<file path="src/rtl/icp_run_ctrl.sv">
// icp_run_ctrl: holds the icp core in reset, loads a program into shared RAM, runs it under a cycle timeout, reads back the result
// Ports:
//   i_clk, i_rst_n                        clock, async active-low reset
//   i_start, i_prog_len                   launch a load+run (IDLE/DONE only), program length in words
//   i_ld_valid, i_ld_data, o_ld_ready     program word stream
//   o_core_rst, i_core_*, o_core_data_in  core control and its RAM request port
//   o_mem_*, i_mem_data                   the single shared RAM port (1-cycle read latency)
//   o_busy, o_done, o_timeout, o_result, o_cycles  run status and result
module icp_run_ctrl #(
  parameter int          LEN_W       = 10,
  parameter int          CYC_W       = 16,
  parameter int          TIMEOUT     = 1024,
  parameter logic [31:0] RESULT_ADDR = 32'd0
) (
  input  logic             i_clk,
  input  logic             i_rst_n,
  input  logic             i_start,
  input  logic [LEN_W-1:0] i_prog_len,
  input  logic             i_ld_valid,
  input  logic [31:0]      i_ld_data,
  output logic             o_ld_ready,
  output logic             o_core_rst,
  input  logic             i_core_read_en,
  input  logic [31:0]      i_core_read_addr,
  output logic [31:0]      o_core_data_in,
  input  logic             i_core_write_en,
  input  logic [31:0]      i_core_write_addr,
  input  logic [31:0]      i_core_data_out,
  input  logic             i_core_halted,
  output logic             o_mem_read_en,
  output logic [31:0]      o_mem_read_addr,
  input  logic [31:0]      i_mem_data,
  output logic             o_mem_write_en,
  output logic [31:0]      o_mem_write_addr,
  output logic [31:0]      o_mem_data,
  output logic             o_busy,
  output logic             o_done,
  output logic             o_timeout,
  output logic [31:0]      o_result,
  output logic [CYC_W-1:0] o_cycles
);
  typedef enum logic [2:0] {S_IDLE, S_LOAD, S_RUN, S_RB_REQ, S_RB_WAIT, S_DONE} state_t;
  localparam logic [CYC_W-1:0] TO_LAST = CYC_W'(TIMEOUT - 1);
  localparam logic [CYC_W-1:0] TO_VAL  = CYC_W'(TIMEOUT);
  state_t             state_q, state_d;
  logic [LEN_W-1:0]   len_q, len_d, idx_q, idx_d;
  logic               timeout_q, timeout_d;
  logic [31:0]        result_q, result_d;
  logic [CYC_W-1:0]   cycles_q, cycles_d;
  logic               run, ld_fire, start_ok;
  logic [31:0]        ld_addr;
  assign run      = state_q == S_RUN;
  assign ld_fire  = state_q == S_LOAD && i_ld_valid;
  assign start_ok = i_start && (state_q == S_IDLE || state_q == S_DONE);
  assign ld_addr  = {{(30-LEN_W){1'b0}}, idx_q, 2'b00};
  // The core owns the RAM port only while running; otherwise its requests are dropped.
  assign o_mem_write_en   = run ? i_core_write_en   : ld_fire;
  assign o_mem_write_addr = run ? i_core_write_addr : ld_addr;
  assign o_mem_data       = run ? i_core_data_out   : i_ld_data;
  assign o_mem_read_en    = run ? i_core_read_en    : state_q == S_RB_REQ;
  assign o_mem_read_addr  = run ? i_core_read_addr  : RESULT_ADDR;
  assign o_core_data_in   = i_mem_data;
  assign o_core_rst       = !run;
  assign o_ld_ready       = state_q == S_LOAD;
  assign o_busy           = state_q == S_LOAD || run || state_q == S_RB_REQ || state_q == S_RB_WAIT;
  assign o_done           = state_q == S_DONE;
  assign o_timeout        = timeout_q;
  assign o_result         = result_q;
  assign o_cycles         = cycles_q;
  always_comb begin
    state_d   = state_q;
    len_d     = len_q;
    idx_d     = idx_q;
    timeout_d = timeout_q;
    result_d  = result_q;
    cycles_d  = cycles_q;
    case (state_q)
      S_IDLE, S_DONE: if (start_ok) begin
        len_d     = i_prog_len;
        idx_d     = '0;
        timeout_d = 1'b0;
        result_d  = '0;
        cycles_d  = '0;
        state_d   = i_prog_len == '0 ? S_RUN : S_LOAD;
      end
      S_LOAD: if (ld_fire) begin
        idx_d   = idx_q + LEN_W'(1);
        state_d = idx_q == len_q - LEN_W'(1) ? S_RUN : S_LOAD;
      end
      // Halt is checked first so a halt on the last allowed cycle still reads back.
      S_RUN: if (i_core_halted) state_d = S_RB_REQ;
        else if (cycles_q == TO_LAST) begin
          cycles_d  = TO_VAL;
          timeout_d = 1'b1;
          state_d   = S_DONE;
        end else cycles_d = cycles_q + CYC_W'(1);
      S_RB_REQ: state_d = S_RB_WAIT;
      S_RB_WAIT: begin
        result_d = i_mem_data;
        state_d  = S_DONE;
      end
      default: state_d = S_IDLE;
    endcase
  end
  always_ff @(posedge i_clk or negedge i_rst_n)
    if (!i_rst_n) begin
      state_q   <= S_IDLE;
      len_q     <= '0;
      idx_q     <= '0;
      timeout_q <= 1'b0;
      result_q  <= '0;
      cycles_q  <= '0;
    end else begin
      state_q   <= state_d;
      len_q     <= len_d;
      idx_q     <= idx_d;
      timeout_q <= timeout_d;
      result_q  <= result_d;
      cycles_q  <= cycles_d;
    end
endmodule
</file>
<file path="config.mk">
export PLATFORM = ihp-sg13g2
export DESIGN_NAME = icp_run_ctrl
export DESIGN_NICKNAME = d
export VERILOG_FILES = /design/src/rtl/icp_run_ctrl.sv
export SDC_FILE = /design/constraint.sdc
export NUM_CORES = 1
export LEC_CHECK = 0
export ABC_AREA = 1
export BUFFER_PORTS_ARGS = -buffer_cell sg13g2_buf_2
export CAP_MARGIN = 40
export CORE_ASPECT_RATIO = 0.75
export CORE_UTILIZATION = 47
export CTS_CLUSTER_DIAMETER = 40
export DETAILED_ROUTE_END_ITERATION = 16
export PLACE_DENSITY_LB_ADDON = 0.1
export SLEW_MARGIN = 20
export SYNTH_ARGS = -nofsm -noshare
export SYNTH_HDL_FRONTEND = slang
export SYNTH_SLANG_ARGS = --single-unit
</file>
<file path="constraint.sdc">
create_clock -name i_clk -period 2.5 [get_ports i_clk]
set_input_delay 0.25 -clock i_clk [delete_from_list [all_inputs] [get_ports i_clk]]
set_output_delay 0.25 -clock i_clk [all_outputs]
set_load 0.02 [all_outputs]
</file>
After elaboration in Yosys (flattened, before gate mapping)
Index checks and enable logic that the tools add are counted.
{"block": "classes", "add_sub_neg": 3, "muxes": 25, "reduce_logical": 19, "eq_ne": 12}
{"operator": "two-way mux 32 bit", "count": 4}
{"operator": "one-hot mux 32 bit (2 select lines)", "count": 1}
{"operator": "two-way mux 16 bit", "count": 3}
{"operator": "one-hot mux 16 bit (2 select lines)", "count": 1}
{"operator": "two-way mux 10 bit", "count": 2}
{"operator": "one-hot mux 10 bit (2 select lines)", "count": 1}
{"operator": "adder 16 x 1 -> 16 bit (second input constant)", "count": 1}
{"operator": "== test 16 x 10 -> 1 bit (second input constant)", "count": 1}
{"operator": "one-hot mux 3 bit (5 select lines)", "count": 1}
{"operator": "two-way mux 3 bit", "count": 4}
{"operator": "adder 10 x 1 -> 10 bit (second input constant)", "count": 1}
{"operator": "== test 10 bit", "count": 1}
{"operator": "logical NOT 10 bit", "count": 1}
{"operator": "subtractor 10 x 1 -> 10 bit (second input constant)", "count": 1}
{"operator": "AND reduction 3 bit", "count": 3}
{"operator": "== test 3 x 2 -> 1 bit (second input constant)", "count": 2}
{"operator": "== test 3 bit (second input constant)", "count": 2}
{"operator": "nonzero test 2 bit", "count": 3}
{"operator": "two-way mux 1 bit", "count": 5}
{"operator": "logical OR 1 bit", "count": 4}
{"operator": "two-way mux 2 bit", "count": 2}
{"operator": "inequality test 2 x 1 -> 1 bit (second input constant)", "count": 2}
{"operator": "inequality test 2 bit (second input constant)", "count": 2}
{"operator": "AND reduction 2 bit", "count": 2}
{"operator": "other kinds (8)", "count": 9}
{"block": "word_totals", "wordCells": 65, "output_inout_bits": 183, "ff_bits": 72, "in_bits": 177}

Longest topological paths before layout
Gate-level depths: netlist (run 1).
{"block": "depth", "depth_word": 5, "mapped_depth": 14, "mapped_depth_nobuf": 14}

Worst setup path after synthesis (run 1)
No wires, ideal clock.
{"block": "synth_path", "path_kind": "reg2out", "from": "register state_q[1]", "to": "output port o_mem_read_addr[0]", "arrival_time_ns": 1.092, "t_required_ns": 2.250, "path_slack_ns": 1.158, "path_buffers": 3, "path_stages_with_launch": 10, "path_cell_list": "dfrbpq_1 inv_4 nor2_1 inv_1 nor2_1 buf_1 inv_1 buf_1 buf_1 nor2b_1"}
{"block": "synth_between", "elab_chain_len": 2}
{"item": "start, declared", "line": "45", "rtl": "state_t state_q, state_d;"}
{"item": "start signal, assigned", "line": "114", "rtl": "state_q <= state_d;"}
{"item": "== test 3 x 2 -> 1 bit", "line": "52", "rtl": "assign run = state_q == S_RUN;"}
{"item": "two-way mux 32 bit", "line": "61", "rtl": "assign o_mem_read_addr = run ? i_core_read_addr : RESULT_ADDR;"}
{"item": "end, declared", "line": "31", "rtl": "output logic [31:0] o_mem_read_addr,"}
No other way between the ends.

Final worst setup path (run 1)
{"block": "layout_path", "from": "register state_q[1]", "to": "output port o_mem_read_addr[12]"}
The elaborated chain is that of the path after synthesis.

==> out/metrics.csv, run 1 <==
metric;value;unit
cp_cell_sequence;inv_4 > nor2_1 > inv_1 > nor2_1 > inv_1 > buf_1 > buf_1 > buf_1 > nor2b_1 > buf_2;
core_area;0.01652;sq mm
cts_hold_buffers;0;
avgRoutedWirePerCell;27.20;microns
cp.required;2.25;ns
cts_buffers;17;
fmax;0.4986;GHz
synth_nets;765;
htree_levels;4;
worstMarginPinSlew;0.3422;ns
clkLatencyLatePin;0.29;ns
violations;fanout limit;
grt_util_metal2;30.88;%
antenna_found_initial;0;
p_leak;0.3781;uW
dp_slack;0.7865;ns
hp-class;in2reg;
routed_wl;26160;microns
vias;5142;
startpoint_type;register;
die_y;148.3;microns
hold_violations;0;
antenna_left;0;
tritoncts;built;
run_status;finished with violations;
synth_cell_types;27;
arrival;1.76;ns
cts_buffer_depth;2;
hpwl;22850;microns
drt_pass1_iterations;4;
gr-usage-metal3;18.88;%
drive_gt1_share;41.27;%
setup_tns;0;ns
ys_ff_latch;72;
grt_pass1_wl;38080;microns
cts_resized;0;
setup_slack;0.4946;ns
cts_setup_buffers;0;
path_clk_slew;0.03;ns
cp_slowest_cell;nor2_1;
drc;0;
placed_cells;937;
slew_headroom;86.35;%
rsz0062_at_grt;false;
p_per_area;449.9;mW/mm^2
fin_cells;962;
synth_top_area_share;43.81;%
n_antenna_cell;0;
fp.dieW;186.1;microns
fp.dieArea;0.02761;sq mm
drt_iter0_markers;251;
maxCapViolCount;0;
setup_viol;0;
peakVddDrop;7.438;mV
cts_root_buffer;buf_8;
fin_crit;2.005;ns
grt_busiest_layer;Metal2;
via_per_inst;5.345;
p_total;5412;uW
fin_crit_sh;80.22;%
wl_metal2;14400;microns
synthCells;588;
post_synth.cell_area_avg;13.69;sq um
synth_sequential_area_ratio;43.81;%
cpMostUsedCell;buf_1;
cts.sinks;72;
max_stage_delay;0.25;ns
ys_top_cells_by_area;dfrbpq_1 (44%), mux2_1 (7.9%), nand2_1 (7.1%);
metal4_usage;0.3080;%
ys_warn_count;1;
cp_max_fo;8;
area_growth;49.40;%
yosys.area.top_type;dfrbpq_1;
grt_max_degree;17;
netlist_area;0.008050;sq mm
path_class;reg2out;
clock_skew;0.008814;ns
tapCellCount;0;
wl_metal4;798;microns
wl_metal3;10850;microns
pin_count;360;
drv_fanout;1;
maxSlewViolCount;0;
grt_overflow;0;
gr-usage-all-layers;12.26;%
endpoint_kind;output port;
place.gp.congestion;0.6812;
row_count;29;
place.port_buffers;359;
grt_pass1_vias;5365;
start_util;48.73;%
fin_nets;1133;
## power by group
group	internal, uW	total (uW)	switching, uW
registers	2060	2220	156
clock network	965	1360	398
logic	713	1830	1110
## cell usage after synthesis, drive strengths merged
| library cell | n |
|---|---|
| a21o | 1 |
| a21oi | 14 |
| a22oi | 2 |
| and2 | 4 |
| and3 | 2 |
| buf | 56 |
| dfrbpq | 72 |
| inv | 86 |
| mux2 | 35 |
| nand2 | 85 |
| nand2b | 2 |
| nand3 | 13 |
| nand3b | 2 |
| nand4 | 6 |
| nor2 | 58 |
| nor2b | 56 |
| nor3 | 28 |
| nor4 | 6 |
| o21ai | 52 |
| xnor2 | 7 |
| xor2 | 1 |
## kinds of logic after synthesis
| kind of cell | Yosys count | synth area share, % |
|---|---|---|
| buffers and inverters | 142 | 11.00 |
| and+or+nand+nor | 262 | 27.99 |
| DFF | 72 | 43.81 |
| muxes | 35 | 7.888 |
| AOI/OAI and AO/OA | 69 | 7.865 |
| xor gates and xnor gates | 8 | 1.442 |
## per-layer routing
metal   share of wire, %  up-vias
Metal4               3.1        4
Metal1                 -     2622
Metal3                41      109
Metal2                55     2407
Metal5              0.43        -
## cell usage in the layout (no fill, tap or decap), drive strengths merged, types with 2 or more instances in the layout
master | Yosys | layout
a21oi | 14 | 14
a22oi | 2 | 2
and2 | 4 | 4
and3 | 2 | 2
buf | 56 | 422
dfrbpq | 72 | 72
inv | 86 | 94
mux2 | 35 | 35
nand2 | 85 | 85
nand2b | 2 | 2
nand3 | 13 | 13
nand3b | 2 | 2
nand4 | 6 | 6
nor2 | 58 | 58
nor2b | 56 | 56
nor3 | 28 | 28
nor4 | 6 | 6
o21ai | 52 | 52
xnor2 | 7 | 7
## area by class of cell
class                   instances  area [sq um]
fillers                       778          4494
multi-input cells             374          3638
repair buffers                405          3591
flip-flops and latches         72          3527
clock buffers                  17         749.3
inverters                      86         479.0
clock inverters                 8         43.55
## sequential cells by signal (all words and copies together), names as in the netlist
name / cells
o_result: 32
len_q: 10
o_timeout: 1
o_cycles: 16
state_q: 3
idx_q: 10
## metrics by stage
step / util, % / hold slack, ns / cell area (sq um)
after floorplan: - / 0.2783 / 8050
after global placement: 68.00 / 0.2886 / 11230
after detailed placement: 68.00 / 0.2892 / 11230
after CTS: 72.80 / 0.1178 / 12030
after global routing: 72.80 / 0.1152 / 12030
final: 72.80 / 0.1292 / 12030
## final timing paths
kind,from,to,slack (ns),cells past startpoint
max in group asynchronous,i_rst_n,o_cycles[5],1.67,4
min,i_mem_data[31],o_result[31],0.13,3
min in group asynchronous,i_rst_n,o_result[26],0.16,1
max reg2reg,state_q[0],o_cycles[15],0.83,10
max,state_q[1],o_mem_read_addr[12],0.49,10
min reg2reg,o_result[4],o_result[4],0.30,2
## worst max-delay path: cells and delay by family (launching register included)
family,cells,cell delay (ns)
buf+inv,7,0.86
flops,1,0.22
simple gates,3,0.40
Power figures use the tool's default switching activity.
==> run 2, diff against run 1 <==
--- a/config.mk
+++ b/config.mk
@@ -9,7 +9,7 @@
 export BUFFER_PORTS_ARGS = -buffer_cell sg13g2_buf_2
 export CAP_MARGIN = 40
 export CORE_ASPECT_RATIO = 0.75
-export CORE_UTILIZATION = 47
+export CORE_UTILIZATION = 39
 export CTS_CLUSTER_DIAMETER = 40
 export DETAILED_ROUTE_END_ITERATION = 16
 export PLACE_DENSITY_LB_ADDON = 0.1
==> constraint.sdc (replaced) <==
create_clock -name i_clk -period 1.8 [get_ports i_clk]
set_input_delay 0.18 -clock i_clk [delete_from_list [all_inputs] [get_ports i_clk]]
set_output_delay 0.18 -clock i_clk [all_outputs]
set_load 0.02 [all_outputs]
==> out/metrics.csv, run 2 (synthesized netlist as in run 1, its figures left out) <==
metric;value;unit
most-common-layout-cells;buf_2 (366), inv_1 (91), nand2_1 (79);
wl_metal3;10080;microns
setup_slack;0.1019;ns
avgRoutedWirePerCell;26.08;microns
r2r_slack;0.23;ns
maxSlewViolCount;0;
cp_max_fo;8;
area_growth;49.72;%
holdWs;0.05884;ns
cp.required;1.62;ns
p_per_area;620.6;mW/mm^2
rr_worst_depth;11;
n_antenna_cell;0;
peakVddDrop;18.91;mV
core_area;0.02003;sq mm
hold_violations;0;
pin_count;360;
violations;fanout limit;
grt_pass1_vias;5141;
fp.dieW;200.9;microns
routed.top_layer;Metal4;
tritoncts;built;
startpoint_type;register;
hold_path.startpoint;i_mem_data[18];
p_leak;0.5758;uW
cts.sinks;72;
path_clk_slew;0.03;ns
whs_path_depth;3;
drt_iter0_markers;175;
grt_max_degree;17;
hpwl;22070;microns
cts_setup_buffers;0;
hp-class;in2reg;
antenna_left;0;
drt_pass1_iterations;4;
place.port_buffers;359;
cts_hold_buffers;0;
wl_metal4;529;microns
endpoint_kind;output port;
worstMarginPinSlew;0.3951;ns
grt_overflow;0;
htree_levels;4;
vias;4884;
r2r-end;idx_q[7];
grt_pass1_wl;36810;microns
cts_root_buffer;buf_8;
fin_crit_sh;94.34;%
tapCellCount;0;
arrival;1.52;ns
fin_crit;1.698;ns
fin_nets;1132;
gr-usage-all-layers;10.09;%
wl_metal2;14460;microns
drive_gt1_share;42.46;%
power_frac_comb;33.8;%
largest_reg_flops;32;
fp.dieArea;0.03203;sq mm
die_y;159.4;microns
intPower;5212;uW
r2r_start;state_q[0];
start_util;40.19;%
clock_skew;0.002255;ns
cts_buffer_depth;2;
routed_wl;25060;microns
seqPwrFrac;41.1;%
via_per_inst;5.082;
p_clk_share;25.1;%
maxCapViolCount;0;
cts_buffers;17;
path_class;reg2out;
final_common_cell;buf_2;
slew_headroom;84.24;%
fmax;0.5889;GHz
hold_end;o_result[18];
row_count;32;
place.gp.congestion;0.6219;
drc;0;
clkLatencyLatePin;0.29;ns
drv_fanout;1;
antenna_found_initial;0;
setup_viol;0;
dp_slack;0.2659;ns
run_status;finished with violations;
rsz0062_at_grt;true;
power_switching;2267;uW
p_sw_share;30.31;%
==> run 2: layout make-up <==
cell class,count,area [sq um]
Fill cell,1155,7978
Multi-Input combinational cell,374,3642
Timing Repair Buffer,404,3611
Sequential cell,72,3527
Clock buffer,17,749.3
Inverter,86,480.8
Clock inverter,8,43.55
==> run 2: worst max-delay path, stage by stage, from the launching register on <==
cell	delay (ns)
dfrbpq_1	0.22
inv_4	0.04
nor2_1	0.08
inv_1	0.08
nor2_2	0.10
buf_4	0.14
buf_4	0.12
buf_2	0.15
mux2_1	0.20
buf_2	0.10
==> run 2: routing by layer <==
| metal | up-vias | GRT usage, % |
|---|---|---|
| Metal1 | 2625 | - |
| Metal2 | 2189 | 26.17 |
| Metal3 | 70 | 15.16 |
| Metal4 | 0 | 0.04077 |
| Metal5 | - | 0 |
==> run 2: worst max path at each step <==
stage	start	end	slack, ns	cells past startpoint
after floorplan	o_cycles[0]	o_cycles[15]	0.49	9
after global placement	state_q[1]	o_mem_data[14]	0.33	9
after detailed placement	state_q[1]	o_mem_data[8]	0.27	9
after CTS	state_q[1]	o_mem_read_addr[20]	0.02	9
after global routing	state_q[1]	o_mem_data[21]	-0.01	9
final	state_q[1]	o_mem_data[21]	0.10	9
==> run 2: power groups by stage <==
stage          Combinational (uW)  Sequential, uW  Clock [uW]
6_report                     2530            3070        1880
3_3_place_gp                 2480            3090           0
4_1_cts                      2540            3080        1910
5_1_grt                      2780            3120        1980
3_5_place_dp                 2530            3090           0
2_1_floorplan                1370            3220           0
==> run 2: through the flow <==
stage | setup TNS (ns) | cells | util [%] | total power [uW] | area [sq um]
after floorplan | 0 | 588 | - | 4597 | 8050
after global placement | 0 | 936 | 56.12 | 5574 | 11240
after detailed placement | 0 | 936 | 56.12 | 5625 | 11240
after CTS | 0 | 961 | 60.12 | 7529 | 12040
after global routing | -0.04663 | 961 | 60.17 | 7881 | 12050
final | 0 | 961 | 60.17 | 7480 | 12050
==> run 2: what timing repair did <==
item	4_1_cts	5_1_grt
hold endpoints to repair	0	0
cloned	0	0
endpoints found under the setup margin	23	64
gates resized for setup	4	3
==> run 3, diff against run 2 <==
--- a/config.mk
+++ b/config.mk
@@ -13,6 +13,7 @@
 export CTS_CLUSTER_DIAMETER = 40
 export DETAILED_ROUTE_END_ITERATION = 16
 export PLACE_DENSITY_LB_ADDON = 0.1
+export REMOVE_ABC_BUFFERS = 1
 export SLEW_MARGIN = 20
 export SYNTH_ARGS = -nofsm -noshare
 export SYNTH_HDL_FRONTEND = slang
==> out/metrics.csv, run 3 (synthesized netlist as in run 1, its figures left out) <==
metric;value;unit
tritoncts;built;
grt_max_degree;17;
fin_nets;1139;
hp-class;in2reg;
place.port_buffers;359;
antenna_left;0;
avgRoutedWirePerCell;25.89;microns
grt_pass1_wl;36760;microns
peakVddDrop;50.10;mV
r2r-end;o_cycles[15];
antenna_found_initial;0;
endpoint_kind;output port;
start_util;40.19;%
setup_tns;0;ns
most-common-layout-cells;buf_2 (366), inv_1 (92), nand2_1 (79);
hold_violations;0;
row_count;32;
setup_viol;0;
fp.dieArea;0.03203;sq mm
rsz0062_at_grt;false;
fin_crit;1.643;ns
grt_util_metal2;26.44;%
core_area;0.02003;sq mm
grt_overflow;0;
area_growth;50.44;%
largest_reg_flops;32;
final_common_cell;buf_2;
drt_pass1_iterations;4;
fin_crit_sh;91.26;%
grt_pass1_vias;5131;
tapCellCount;0;
fillers;1155;
maxSlewViolCount;0;
cts_hold_buffers;0;
hpwl;22020;microns
via_per_inst;5.087;
endpoint;o_mem_data[18];
setup_slack;0.1572;ns
r2r_start;state_q[1];
fp.dieW;200.9;microns
routed_wl;25060;microns
path_class;reg2out;
worstMarginPinSlew;0.3396;ns
cp_max_fo;8;
stdcell_area;0.01211;sq mm
p_per_area;622.2;mW/mm^2
clkLatencyLatePin;0.29;ns
drt_iter0_markers;216;
max_stage_delay;0.21;ns
n_antenna_cell;0;
slew_headroom;86.46;%
drc;0;
gr-usage-all-layers;10.00;%
p_leak;0.5706;uW
p_total;7536;uW
gr-usage-metal3;14.67;%
vias;4924;
place.gp.congestion;0.5600;
arrival;1.46;ns
cts_buffer_depth;2;
startpoint_type;register;
die_y;159.4;microns
violations;fanout limit;
path_clk_slew;0.03;ns
cts_root_buffer;buf_8;
metal4_usage;0;%
drive_gt1_share;42.05;%
cp_slowest_cell;dfrbpq_1;
drv_fanout;1;
htree_levels;4;
run_status;finished with violations;
fmax;0.6087;GHz
cts_buffers;17;
grt_busiest_layer;Metal2;
maxCapViolCount;0;
holdWs;0.06137;ns
crit_start;state_q[1];
cp.required;1.62;ns
pin_count;360;
dp_slack;0.3091;ns
cts.sinks;72;
cp_cell_sequence;inv_4 > nor2_1 > inv_1 > nor2_2 > buf_8 > buf_1 > mux2_1 > buf_2;
clock_skew;0.003741;ns
placed_area;0.01128;sq mm
r2r_slack;0.29;ns
rr_worst_depth;12;
## run 3: area by class of cell
type / count / area, sq um / area share (%)
clock inverter: 8 / 43.55 / 0.3596
clock buffer: 17 / 749.3 / 6.187
timing repair buffer: 411 / 3671 / 30.31
sequential: 72 / 3527 / 29.12
inverter: 86 / 479.0 / 3.955
multi-input combinational: 374 / 3642 / 30.07
## run 3: worst min path at each step
| stage | cells past startpoint | slack, ns | to | start |
|---|---|---|---|---|
| 2_1_floorplan | 0 | 0.28 | idx_q[0] | i_rst_n |
| 6_report | 3 | 0.06 | o_result[4] | i_mem_data[4] |
| 3_3_place_gp | 2 | 0.29 | o_result[7] | o_result[7] |
| 3_5_place_dp | 2 | 0.29 | o_result[22] | o_result[22] |
| 5_1_grt | 3 | 0.05 | o_result[28] | i_mem_data[28] |
| 4_1_cts | 3 | 0.04 | o_result[4] | i_mem_data[4] |
## run 3: report_power, final
group / internal (uW) / switching (uW)
Combinational: 1030 / 1540
Clock: 1340 / 547
Sequential: 2870 / 214
## run 3: what timing repair did
action,4_1_cts,5_1_grt
setup endpoints to repair,0,79
gates resized for setup,0,5
setup buffers,0,2
## run 3: worst max-delay path, delay by kind of cell (launching register included)
kind                   cells  cell delay (ns)
multiplexers               1             0.21
AND/OR/NAND/NOR            2             0.20
flip-flops                 1             0.21
buffers and inverters      5             0.54
## run 3: metrics by stage
stage | instances | util, %
6_report | 968 | 60.46
5_1_grt | 968 | 60.46
4_1_cts | 966 | 60.28
3_5_place_dp | 941 | 56.32
2_1_floorplan | 532 | -
3_3_place_gp | 941 | 56.32
## run 3: layer usage
layer / vias to the layer above / share of wire [%] / wire length (microns)
Metal1: 2642 / - / -
Metal2: 2211 / 59 / 14740
Metal3: 71 / 40 / 9956
Metal4: 0 / 1.5 / 366
Metal5: - / 0 / 0
